File: src/rtl/registrador_serializador_if.sv
// Word-source side of the serializer: load strobe, parallel word,
// serial line and handshake flags.
interface registrador_serializador_if #(
  parameter int WIDTH = 4
);
  logic             carga;
  logic [WIDTH-1:0] dado;
  logic             saida;
  logic             valido;
  logic             pronto;
  logic             ocupado;
  logic             fim;

  modport master (
    output carga, dado,
    input  saida, valido, pronto, ocupado, fim
  );

  modport slave (
    input  carga, dado,
    output saida, valido, pronto, ocupado, fim
  );
endinterface

File: src/rtl/registrador_serializador.sv
// Parallel-in/serial-out transmitter: shifts a WIDTH-bit word out LSB first,
// optionally followed by an even-parity bit, with registered handshake flags.
module registrador_serializador #(
  parameter int WIDTH    = 4,
  parameter int PARIDADE = 0
) (
  input logic                       clock,
  input logic                       reset,
  registrador_serializador_if.slave bus
);

  localparam int N     = WIDTH + PARIDADE;
  localparam int CNT_W = (N > 1) ? $clog2(N) : 1;

  typedef enum logic [1:0] {
    IDLE  = 2'd0,
    ENVIA = 2'd1,
    FIM   = 2'd2
  } estado_t;

  estado_t          estado_q, estado_d;
  logic [N-1:0]     sr_q, sr_d;
  logic [N-1:0]     palavra;
  logic [CNT_W-1:0] cnt_q, cnt_d;
  logic             saida_q, saida_d;
  logic             valido_q, valido_d;
  logic             pronto_q, pronto_d;
  logic             ocupado_q, ocupado_d;
  logic             fim_q, fim_d;

  // Full frame as it goes on the wire: data bits, then parity in the top slot.
  always_comb begin
    palavra = N'(bus.dado);
    if (PARIDADE != 0) palavra[N-1] = ^bus.dado;
  end

  // sr_q holds the bits still to be sent after the one currently on saida_q.
  always_comb begin
    estado_d  = IDLE;
    sr_d      = sr_q;
    cnt_d     = cnt_q;
    saida_d   = 1'b0;
    valido_d  = 1'b0;
    pronto_d  = 1'b1;
    ocupado_d = 1'b0;
    fim_d     = 1'b0;
    case (estado_q)
      IDLE: begin
        if (bus.carga) begin
          estado_d  = ENVIA;
          saida_d   = palavra[0];
          sr_d      = palavra >> 1;
          cnt_d     = '0;
          valido_d  = 1'b1;
          ocupado_d = 1'b1;
          pronto_d  = 1'b0;
        end
      end
      ENVIA: begin
        pronto_d = 1'b0;
        if (cnt_q == CNT_W'(N - 1)) begin
          estado_d = FIM;
          fim_d    = 1'b1;
        end else begin
          estado_d  = ENVIA;
          saida_d   = sr_q[0];
          sr_d      = sr_q >> 1;
          cnt_d     = cnt_q + 1'b1;
          valido_d  = 1'b1;
          ocupado_d = 1'b1;
        end
      end
      FIM: begin
        estado_d = IDLE;
      end
      default: begin
        estado_d = IDLE;
        sr_d     = '0;
        cnt_d    = '0;
      end
    endcase
  end

  always_ff @(posedge clock or negedge reset) begin
    if (!reset) begin
      estado_q  <= IDLE;
      sr_q      <= '0;
      cnt_q     <= '0;
      saida_q   <= 1'b0;
      valido_q  <= 1'b0;
      pronto_q  <= 1'b1;
      ocupado_q <= 1'b0;
      fim_q     <= 1'b0;
    end else begin
      estado_q  <= estado_d;
      sr_q      <= sr_d;
      cnt_q     <= cnt_d;
      saida_q   <= saida_d;
      valido_q  <= valido_d;
      pronto_q  <= pronto_d;
      ocupado_q <= ocupado_d;
      fim_q     <= fim_d;
    end
  end

  assign bus.saida   = saida_q;
  assign bus.valido  = valido_q;
  assign bus.pronto  = pronto_q;
  assign bus.ocupado = ocupado_q;
  assign bus.fim     = fim_q;

endmodule

File: src/flat_wrapper.sv
// flat-port wrapper written by rule: the top's interface ports become plain ports
module registrador_serializador_flat 
#(
  parameter int WIDTH    = 4,
  parameter int PARIDADE = 0
)
  (clock, reset, bus_carga, bus_dado, bus_saida, bus_valido, bus_pronto, bus_ocupado, bus_fim);
  registrador_serializador_if #(.WIDTH(WIDTH)) bus_i ();
  input logic clock;
  input logic reset;
  input wire logic [$bits(bus_i.carga)-1:0] bus_carga;
  input wire logic [$bits(bus_i.dado)-1:0] bus_dado;
  output wire logic [$bits(bus_i.saida)-1:0] bus_saida;
  output wire logic [$bits(bus_i.valido)-1:0] bus_valido;
  output wire logic [$bits(bus_i.pronto)-1:0] bus_pronto;
  output wire logic [$bits(bus_i.ocupado)-1:0] bus_ocupado;
  output wire logic [$bits(bus_i.fim)-1:0] bus_fim;
  assign bus_i.carga = bus_carga;
  assign bus_i.dado = bus_dado;
  assign bus_saida = bus_i.saida;
  assign bus_valido = bus_i.valido;
  assign bus_pronto = bus_i.pronto;
  assign bus_ocupado = bus_i.ocupado;
  assign bus_fim = bus_i.fim;
  registrador_serializador #(.WIDTH(WIDTH), .PARIDADE(PARIDADE)) u_core (.clock(clock), .reset(reset), .bus(bus_i));
endmodule
File: config.mk
export PLATFORM = ihp-sg13g2
export DESIGN_NAME = registrador_serializador_flat
export DESIGN_NICKNAME = d
export VERILOG_FILES = /design/src/rtl/registrador_serializador_if.sv /design/src/rtl/registrador_serializador.sv /design/src/flat_wrapper.sv
export SDC_FILE = /design/constraint.sdc
export NUM_CORES = 1
export LEC_CHECK = 0
export BUFFER_PORTS_ARGS = -buffer_cell sg13g2_buf_1
export CORE_AREA = 20 20 83 86
export CTS_CLUSTER_SIZE = 4
export DETAILED_ROUTE_END_ITERATION = 10
export DIE_AREA = 0 0 103 106
export GPL_ROUTABILITY_DRIVEN = 0
export GPL_TIMING_DRIVEN = 0
export PLACE_DENSITY = 0.38
export SLEW_MARGIN = 0
export SYNTH_ARGS = -nofsm -noshare
export SYNTH_HDL_FRONTEND = slang
export SYNTH_SLANG_ARGS = --single-unit
File: constraint.sdc
create_clock -name clock -period 2.14 [get_ports clock]
set_input_delay 0.428 -clock clock [delete_from_list [all_inputs] [get_ports clock]]
set_output_delay 0.428 -clock clock [all_outputs]
set_load 0.005 [all_outputs]
==> impl_metrics.env, run 1 <==
export IMPL_wl_metal2_um=671
export IMPL_start_kind="flop"
export IMPL_vias=346
export IMPL_first_iter_violations=11
export IMPL_synthesis_nets=51
export IMPL_reg2reg_from="u_core.estado_q[1]$_DFF_PN0_"
export IMPL_max_freq_ghz=0.970
export IMPL_leakagePower_nw=179
export IMPL_drt_pass1_iter_count=2
export IMPL_rsz0062_at_grt="false"
export IMPL_timing_final_max_slew_violations=0
export IMPL_yosysSeqAreaShare_pct=52.5
export IMPL_clkTransAtPathRegs_ps=60
export IMPL_post_cts_setup_buffer_count=0
export IMPL_finalNonFillerCells=62
export IMPL_n_antenna_cell=0
export IMPL_worstReg2RegEnd="u_core.sr_q[1]$_DFFE_PN0P_"
export IMPL_crit_arrival_ps=1070
export IMPL_synthToLayoutAreaGrowth_pct=16.0
export IMPL_h_tree_depth=1
export IMPL_holdPathStages=2
export IMPL_fin_setup_tns_ps=0
export IMPL_ctsResizeCount=0
export IMPL_synthCells=44
export IMPL_slew_headroom_pct=90.6
export IMPL_io_buffers=11
export IMPL_fp_coreArea_um2=3770
export IMPL_finalCriticalPeriod_ps=1030
export IMPL_rows=16
export IMPL_top_layer_used="Metal3"
export IMPL_drt_total_wl_um=1460
export IMPL_tightest_slew_ps=237
export IMPL_wl_metal3_um=790
export IMPL_synth_seq_cells=9
export IMPL_cts_tree="done"
export IMPL_layout_nets=70
export IMPL_via_per_inst=5.58
export IMPL_power_density_nw_per_um2=668
export IMPL_grt_max_degree=9
export IMPL_min_delay_start="u_core.sr_q[2]$_DFFE_PN0P_"
export IMPL_critical_path_startpoint="u_core.estado_q[1]$_DFF_PN0_"
export IMPL_clkSinkCount=9
export IMPL_ant_nets=0
export IMPL_max_cap_violations=0
export IMPL_grt_pass1_vias=391
export IMPL_utilization_pct=25.8
export IMPL_hold_violations=0
export IMPL_worstHoldPathType="flop to flop"
export IMPL_vdd_ir_drop_max_uv=5300
export IMPL_drc=0
export IMPL_hpwlAfterDp_um=1150
export IMPL_grt_pass1_wl_um=2380
export IMPL_cts_max_path_buffers=2
export IMPL_drv_fanout=0
export IMPL_avgSynthCellArea_um2=19.1
export IMPL_required_ps=2180
export IMPL_grt_use_total_pct=2.10
export IMPL_die_y_um=106
export IMPL_endpoint_kind="flop"
export IMPL_yosysUniqueCellTypes=19
export IMPL_synth_warnings=1
export IMPL_r2r_setup_slack_ps=1110
export IMPL_taps=0
export IMPL_finalSetupViolCount=0
export IMPL_dieArea_um2=10900
export IMPL_antenna_found_initial=0
export IMPL_drive_above_1_share_pct=11.3
export IMPL_start_util_pct=22.3
export IMPL_fillers=264
export IMPL_io_pins=12
export IMPL_cp_max_fo=8
export IMPL_synth_area_um2=840
export IMPL_dp_cells=58
export IMPL_ctsRootBufferMaster="buf_2"
export IMPL_ctsHoldBuffers=0
export IMPL_clock_latency_ps=150
export IMPL_gr_total_overflow=0
export IMPL_route_metal4_wl_um=0
export IMPL_holdPathEnd="u_core.sr_q[2]$_DFFE_PN0P_"
export IMPL_clock_skew_ps=4.44
export IMPL_numCtsBuffers=3
export IMPL_critPathKind="flop to flop"
export IMPL_die_w_um=103
export IMPL_status="finished, final reports clean"
export IMPL_fin_crit_sh_pct=48.2
export IMPL_routedWlPerCell_um=23.6
export IMPL_rr_worst_depth=5
==> worst max-delay path: stages (launching register included) <==
cell and delay [ps]:
dfrbpq_1 230, buf_16 100, buf_1 150, nand2b_2 160, mux2_1 170, mux2_1 110
==> worst max path at each step <==
stage / endpoint / slack (ps) / depth (start not counted)
2_1_floorplan: u_core.sr_q[0]$_DFFE_PN0P_ / 1290 / 3
3_3_place_gp: u_core.sr_q[1]$_DFFE_PN0P_ / 1130 / 4
3_5_place_dp: u_core.sr_q[0]$_DFFE_PN0P_ / 1120 / 5
4_1_cts: u_core.sr_q[1]$_DFFE_PN0P_ / 1100 / 5
5_1_grt: u_core.sr_q[1]$_DFFE_PN0P_ / 1040 / 5
6_report: u_core.sr_q[1]$_DFFE_PN0P_ / 1110 / 5
==> state kept, by name, indices dropped and copies added (netlist names) <==
register	flops
u_core.sr_q	3
u_core.cnt_q	2
u_core.estado_q	2
u_core.bus.pronto	1
u_core.bus.saida	1
==> report_power, final <==
part | internal (W) | total [W] | switching [W]
clock | 0.0000292 | 0.0000638 | 0.0000344
combinational | 0.000129 | 0.000218 | 0.0000895
sequential | 0.000329 | 0.000369 | 0.0000395
==> layout make-up <==
class,instances,area (um^2),area share (%)
timing repair buffer,14,102,10.4
multi-input combinational,31,332,34.1
clock buffer,3,27.2,2.79
inverter,1,5.44,0.559
clock inverter,1,5.44,0.559
buffer,3,61.7,6.33
sequential,9,441,45.3
==> cells in the final DEF, fill, tap and decap left out, drive strengths merged <==
master  netlist  routed
a21oi         4       4
a22oi         1       1
and3          1       1
buf           3      20
dfrbpq        9       9
inv           1       2
mux2          5       5
nand2         5       5
nand2b        2       2
nand3         3       3
nand3b        2       2
nor2          3       3
nor2b         2       2
nor3          1       1
o21ai         2       2
==> routing by layer <==
metal,vias to the layer above,track usage [%]
Metal4,0,0
Metal1,194,-
Metal3,0,4.15
Metal2,152,4.23
Metal5,-,0
==> synth_stat cells, drive strengths merged <==
master / n / area [um^2]
buf: 3 / 61.7
nor3: 1 / 9.07
nand3: 3 / 27.2
dfrbpq: 9 / 441
nand3b: 2 / 25.4
mux2: 5 / 92.5
inv: 1 / 5.44
nand2: 5 / 36.3
nor2b: 2 / 18.1
nand2b: 2 / 23.6
a22oi: 1 / 10.8
and3: 1 / 12.7
o21ai: 2 / 18.1
a21oi: 4 / 36.3
nor2: 3 / 21.8
==> metrics by stage <==
| step | setup WS (ps) | hold WS [ps] | power [W] | area, um^2 |
|---|---|---|---|---|
| floorplan | 1290 | 286 | 0.000526 | 840 |
| global placement | 1130 | 314 | 0.000591 | 920 |
| detailed placement | 1120 | 320 | 0.000592 | 942 |
| CTS | 1100 | 337 | 0.000657 | 974 |
| global route | 1040 | 349 | 0.000693 | 974 |
| finish | 1110 | 325 | 0.000651 | 974 |
==> logic make-up (layout without fill, tap and decap cells) <==
kind of cell	Yosys count	count (layout)	synth area share (%)
simple gates	19	19	20.7
flops	9	9	52.5
mux	5	5	11.0
compound gates	7	7	7.77
buf+inv	4	22	7.99
No activity file was read; power rests on OpenSTA's default activity.
==> run 2, diff against run 1 <==
--- a/config.mk
+++ b/config.mk
@@ -5,6 +5,7 @@
 export SDC_FILE = /design/constraint.sdc
 export NUM_CORES = 1
 export LEC_CHECK = 0
+export ABC_AREA = 1
 export BUFFER_PORTS_ARGS = -buffer_cell sg13g2_buf_1
 export CORE_AREA = 20 20 83 86
 export CTS_CLUSTER_SIZE = 4
==> constraint.sdc (replaced) <==
create_clock -name clock -period 0.9 [get_ports clock]
set_input_delay 0.18 -clock clock [delete_from_list [all_inputs] [get_ports clock]]
set_output_delay 0.18 -clock clock [all_outputs]
set_load 0.005 [all_outputs]
==> run 2 against run 1 <==
  * Combinational power up 94%
  * Die area unchanged
  * Synthesized cell count up 20%
  * Register-to-register slack worse by 970 ps
  * Via count down 4.0%
  * Cell area down 6.7%
  * Global-route usage about the same
  * Hold slack worse by 130 ps
  * Critical path type is now flop to output pin
==> impl_metrics.env, run 2 <==
export IMPL_die_y_um=106
export IMPL_path_depth=2
export IMPL_via_per_inst=4.81
export IMPL_tightest_slew_ps=240
export IMPL_synthMuxAreaShare_pct=0
export IMPL_cp_num_buf_inv=2
export IMPL_critPathMaxStageDelay_ps=270
export IMPL_fin_crit_sh_pct=86.1
export IMPL_numCtsBuffers=3
export IMPL_cp_max_fo=7
export IMPL_largest_register="u_core.sr_q"
export IMPL_drt_pass1_iter_count=4
export IMPL_io_buffers=11
export IMPL_synthCells=53
export IMPL_grt_pass1_vias=365
export IMPL_clock_latency_ps=150
export IMPL_layout_nets=77
export IMPL_worstReg2RegEnd="u_core.sr_q[2]$_DFFE_PN0P_"
export IMPL_status="finished, final reports clean"
export IMPL_synthTopCellsByArea="dfrbpq_1, nand2_1, inv_1"
export IMPL_synth_warnings=1
export IMPL_grt_max_degree=9
export IMPL_clock_skew_ps=6.15
export IMPL_clkSinkCount=9
export IMPL_start_kind="flop"
export IMPL_die_w_um=103
export IMPL_rsz0062_at_grt="false"
export IMPL_netlist_top_cells_count="nand2_1, dfrbpq_1, inv_1, nor2_1"
export IMPL_synthesis_nets=60
export IMPL_endpoint_kind="output pin"
export IMPL_synth_xor_area_share_pct=0
export IMPL_clkTransAtPathRegs_ps=50
export IMPL_yosysUniqueCellTypes=13
export IMPL_gr_total_overflow=0
export IMPL_synth_comb_area_leader="simple AND/OR/NAND/NOR gates"
export IMPL_worstHoldPathType="input port to flop"
export IMPL_multiInputGateArea_um2=298
export IMPL_n_antenna_cell=0
export IMPL_synth_top_area_share_pct=55.9
export IMPL_start_util_pct=20.9
export IMPL_vdd_ir_drop_max_uv=3220
export IMPL_antenna_found_initial=0
export IMPL_ant_nets=0
export IMPL_setup_slack_ps=125
export IMPL_ctsHoldBuffers=0
export IMPL_yosysSeqAreaShare_pct=55.9
export IMPL_top_regs="u_core.sr_q x3, u_core.cnt_q x2, u_core.estado_q x2"
export IMPL_synth_largest_area_cell="dfrbpq_1"
export IMPL_synth_seq_cells=9
export IMPL_reg2reg_from="u_core.estado_q[0]$_DFF_PN0_"
export IMPL_final_area_um2=909
export IMPL_cp_slowest_cell="dfrbpq_1"
export IMPL_vias=332
export IMPL_first_iter_violations=13
export IMPL_power_density_nw_per_um2=1580
export IMPL_synth_area_um2=789
export IMPL_place_ws_ps=150
export IMPL_grt_pass1_wl_um=2280
export IMPL_drive_above_1_share_pct=13.0
export IMPL_crit_end="bus_valido"
export IMPL_fp_coreArea_um2=3770
export IMPL_fillers=267
export IMPL_rr_worst_depth=6
export IMPL_max_cap_violations=0
export IMPL_critPathKind="flop to output pin"
export IMPL_drv_fanout=0
export IMPL_fin_setup_tns_ps=0
export IMPL_yosys_area_share_simple_pct=33.1
export IMPL_cp_top_family="flip-flops"
export IMPL_h_tree_depth=1
export IMPL_rows=16
export IMPL_io_pins=12
export IMPL_required_ps=720
export IMPL_post_cts_setup_buffer_count=0
export IMPL_r2r_setup_slack_ps=140
export IMPL_layout_commonest_cell="nand2_1"
export IMPL_drt_total_wl_um=1430
export IMPL_slew_headroom_pct=90.4
export IMPL_timing_final_max_slew_violations=0
export IMPL_layout_common_cells="nand2_1, buf_1, dfrbpq_1"
export IMPL_finalSetupViolCount=0
export IMPL_synthToLayoutAreaGrowth_pct=15.2
export IMPL_avgSynthCellArea_um2=14.9
export IMPL_finalCriticalPeriod_ps=775
export IMPL_hpwlAfterDp_um=1200
export IMPL_grt_use_total_pct=2.11
export IMPL_synth_flop_cell="dfrbpq_1"
export IMPL_largest_reg_flops=3
export IMPL_taps=0
export IMPL_drc=0
export IMPL_hold_violations=0
export IMPL_dpl_cell_area_um2=876
export IMPL_regArea_um2=441
export IMPL_max_freq_ghz=1.29
export IMPL_critical_path_startpoint="u_core.estado_q[0]$_DFF_PN0_"
export IMPL_crit_path_cell_trace="buf_1, buf_1"
export IMPL_cts_tree="done"
export IMPL_leakagePower_nw=182
export IMPL_cp_common_cell="buf_1"
export IMPL_ctsRootBufferMaster="buf_2"
export IMPL_synth_most_common_cell="nand2_1"
export IMPL_cts_max_path_buffers=2
export IMPL_routedWlPerCell_um=20.7
export IMPL_synth_compound_area_share_pct=4.60
export IMPL_crit_arrival_ps=590
export IMPL_dieArea_um2=10900
export IMPL_ctsResizeCount=0
==> run 2: changes by cell type in the layout (fill, tap and decap cells not counted), sizes merged <==
| cell | delta |
|---|---|
| nor2b | -2 |
| buf | -4 |
| and3 | -1 |
| nand2b | -1 |
| mux2 | -5 |
| nand4 | +1 |
| nand3 | -2 |
| a22oi | -1 |
| nor2 | +2 |
| a21oi | -2 |
| nor3 | -1 |
| nand3b | -2 |
| inv | +5 |
| nand2 | +20 |
==> run 2: power breakdown <==
group          total [W]  switching, W  internal (W)
combinational   0.000424      0.000256      0.000168
clock           0.000152     0.0000821     0.0000695
sequential      0.000860     0.0000744      0.000786
total            0.00144      0.000412       0.00102
==> run 2: per-stage QoR <==
stage               util, %  hold slack (ps)  total power, W  cells
CTS                    24.1              188         0.00147     69
global placement       23.0              285         0.00132     64
global route           24.1              188         0.00155     69
floorplan                 -              266         0.00116     53
finish                 24.1              196         0.00144     69
detailed placement     23.2              284         0.00131     65
==> run 2: tightest hold or removal path, delay by kind of cell <==
family          cells  cell delay [ps]
compound gates      1               40
buf+inv             1               50
simple gates        1               40
==> run 2: cells by family after synthesis <==
family,count (synthesis)
AND/OR/NAND/NOR,33
buffers and inverters,7
AO/OA/AOI/OAI,4
flip-flops,9
==> run 2: worst min path at each step <==
stage	end	slack, ps	cells past startpoint	start
2_1_floorplan	u_core.sr_q[2]$_DFFE_PN0P_	270	2	u_core.sr_q[2]$_DFFE_PN0P_
3_3_place_gp	u_core.sr_q[0]$_DFFE_PN0P_	280	2	u_core.sr_q[0]$_DFFE_PN0P_
5_1_grt	u_core.bus.saida$_DFF_PN0_	190	3	bus_dado[0]
6_report	u_core.bus.saida$_DFF_PN0_	200	3	bus_dado[0]
4_1_cts	u_core.bus.saida$_DFF_PN0_	190	3	bus_dado[0]
3_5_place_dp	u_core.sr_q[1]$_DFFE_PN0P_	280	2	u_core.sr_q[1]$_DFFE_PN0P_
==> run 2: cell type report <==
| cell class | instances | area share [%] |
|---|---|---|
| buffer | 1 | 0.798 |
| clock buffer | 3 | 2.99 |
| inverter | 6 | 4.79 |
| clock inverter | 1 | 0.599 |
| multi-input combinational | 37 | 32.7 |
| sequential | 9 | 48.5 |
| timing repair buffer | 12 | 9.58 |
==> run 2: per-layer routing <==
| layer | track usage (%) | routed length, um | share of wire [%] |
|---|---|---|---|
| Metal2 | 4.83 | 717 | 50 |
| Metal3 | 3.75 | 713 | 50 |
| Metal4 | 0 | 0 | 0 |
| Metal5 | 0 | 0 | 0 |
==> run 3, diff against run 2 <==
--- a/config.mk
+++ b/config.mk
@@ -13,7 +13,7 @@
 export DIE_AREA = 0 0 103 106
 export GPL_ROUTABILITY_DRIVEN = 0
 export GPL_TIMING_DRIVEN = 0
-export PLACE_DENSITY = 0.38
+export PLACE_DENSITY = 0.46
 export SLEW_MARGIN = 0
 export SYNTH_ARGS = -nofsm -noshare
 export SYNTH_HDL_FRONTEND = slang
==> run 3 against run 2 <==
  * Clock-buffer cell count is the same
  * Critical path type unchanged
  * Critical endpoint unchanged
  * Global-route usage is essentially flat
  * Utilization is the same
  * Clock skew shrank 2.7 ps
  * Wire length shrank 0.63%
  * Sequential share of layout area is the same
  * Power grew 0.59%
  * Cell area is the same
  * Via count grew 6.6%
==> impl_metrics.env, run 3 (synthesized netlist as in run 2, its figures left out) <==
export IMPL_status="finished, final reports clean"
export IMPL_cp_slowest_cell="dfrbpq_1"
export IMPL_die_w_um=103
export IMPL_clkSinkCount=9
export IMPL_start_util_pct=20.9
export IMPL_drive_above_1_share_pct=13.0
export IMPL_top_regs="u_core.sr_q x3, u_core.cnt_q x2, u_core.estado_q x2"
export IMPL_vias=354
export IMPL_setup_slack_ps=109
export IMPL_cp_top_family="flip-flops"
export IMPL_rsz0062_at_grt="false"
export IMPL_drv_fanout=0
export IMPL_clkTransAtPathRegs_ps=60
export IMPL_drc=0
export IMPL_first_iter_violations=14
export IMPL_tightest_slew_ps=230
export IMPL_die_y_um=106
export IMPL_ant_nets=0
export IMPL_post_cts_setup_buffer_count=0
export IMPL_start_kind="flop"
export IMPL_grt_max_degree=9
export IMPL_largest_register="u_core.sr_q"
export IMPL_layout_common_cells="nand2_1, buf_1, dfrbpq_1"
export IMPL_cp_num_buf_inv=2
export IMPL_numCtsBuffers=3
export IMPL_critPathMaxStageDelay_ps=280
export IMPL_clock_latency_ps=160
export IMPL_vdd_ir_drop_max_uv=9530
export IMPL_ctsResizeCount=0
export IMPL_max_cap_violations=0
export IMPL_antenna_found_initial=0
export IMPL_routedWlPerCell_um=20.6
export IMPL_fin_crit_sh_pct=87.9
export IMPL_dieArea_um2=10900
export IMPL_gr_total_overflow=0
export IMPL_ctsHoldBuffers=0
export IMPL_r2r_setup_slack_ps=130
export IMPL_leakagePower_nw=178
export IMPL_drt_total_wl_um=1420
export IMPL_worstHoldPathType="input port to flop"
export IMPL_place_ws_ps=128
export IMPL_required_ps=720
export IMPL_crit_arrival_ps=610
export IMPL_endpoint_kind="output pin"
export IMPL_clock_skew_ps=3.43
export IMPL_slew_headroom_pct=90.8
export IMPL_fin_setup_tns_ps=0
export IMPL_via_per_inst=5.13
export IMPL_n_antenna_cell=0
export IMPL_timing_final_max_slew_violations=0
export IMPL_cts_max_path_buffers=2
export IMPL_layout_nets=77
export IMPL_finalPower_w=0.00144
export IMPL_power_density_nw_per_um2=1590
export IMPL_synthToLayoutAreaGrowth_pct=15.2
export IMPL_h_tree_depth=1
export IMPL_rows=16
export IMPL_io_pins=12
export IMPL_finalSetupViolCount=0
export IMPL_drt_pass1_iter_count=4
export IMPL_taps=0
export IMPL_ctsRootBufferMaster="buf_2"
export IMPL_hold_violations=0
export IMPL_grt_pass1_vias=348
export IMPL_io_buffers=11
export IMPL_hpwlAfterDp_um=1170
export IMPL_grt_use_total_pct=2.06
export IMPL_crit_path_cell_trace="buf_1, buf_1"
export IMPL_critPathKind="flop to output pin"
export IMPL_fp_coreArea_um2=3770
export IMPL_largest_reg_flops=3
export IMPL_finalCriticalPeriod_ps=791
export IMPL_cts_tree="done"
export IMPL_cp_common_cell="buf_1"
export IMPL_layout_commonest_cell="nand2_1"
export IMPL_grt_pass1_wl_um=2270
export IMPL_cp_max_fo=7
export IMPL_max_freq_ghz=1.26
-- run 3: cell counts in the layout (fill, tap and decap cells not counted) --
Identical to the previous run, type by type.
-- run 3: power breakdown --
part	total [W]	internal, W	switching (W)
clock network	0.000155	0.0000695	0.0000849
logic	0.000427	0.000168	0.000258
registers	0.000863	0.000786	0.0000772
-- run 3: layout make-up --
cell class	count	area, um^2
sequential	9	441
multi-input combinational	37	298
clock inverter	1	5.44
clock buffer	3	27.2
timing repair buffer	12	87.1
inverter	6	43.5
buffer	1	7.26
fill	281	2860
-- run 3: routing by layer --
layer   vias up  wire length [um]  global-route usage (%)
Metal1      202                 -                       -
Metal5        -                 0                       0
Metal4        0                11                       0
Metal3        2               793                    3.65
Metal2      150               617                    4.74
-- run 3: worst paths after layout --
check / cells after the start / endpoint / startpoint
max in group asynchronous: 2 / u_core.sr_q[0]$_DFFE_PN0P_ / reset
worst min register to register: 2 / u_core.sr_q[2]$_DFFE_PN0P_ / u_core.sr_q[2]$_DFFE_PN0P_
min in group asynchronous: 1 / u_core.sr_q[2]$_DFFE_PN0P_ / reset
worst min-delay path: 3 / u_core.bus.saida$_DFF_PN0_ / bus_dado[0]
worst max-delay path: 2 / bus_valido / u_core.estado_q[0]$_DFF_PN0_
worst max register to register: 6 / u_core.sr_q[1]$_DFFE_PN0P_ / u_core.estado_q[0]$_DFF_PN0_
-- run 3: worst reg2reg max path, stage by stage, from the launching register on --
cell and delay, ps:
dfrbpq_1 280, inv_4 50, nor2_2 110, nand2_2 80, nand2_2 50, nand2_1 60, nand2_1 40
-- run 3: through the flow --
stage	instances	instance area [um^2]	hold WS [ps]	util (%)
floorplan	53	789	266	-
global route	69	909	203	24.1
global placement	64	869	285	23.0
finish	69	909	191	24.1
CTS	69	909	190	24.1
detailed placement	65	876	286	23.2
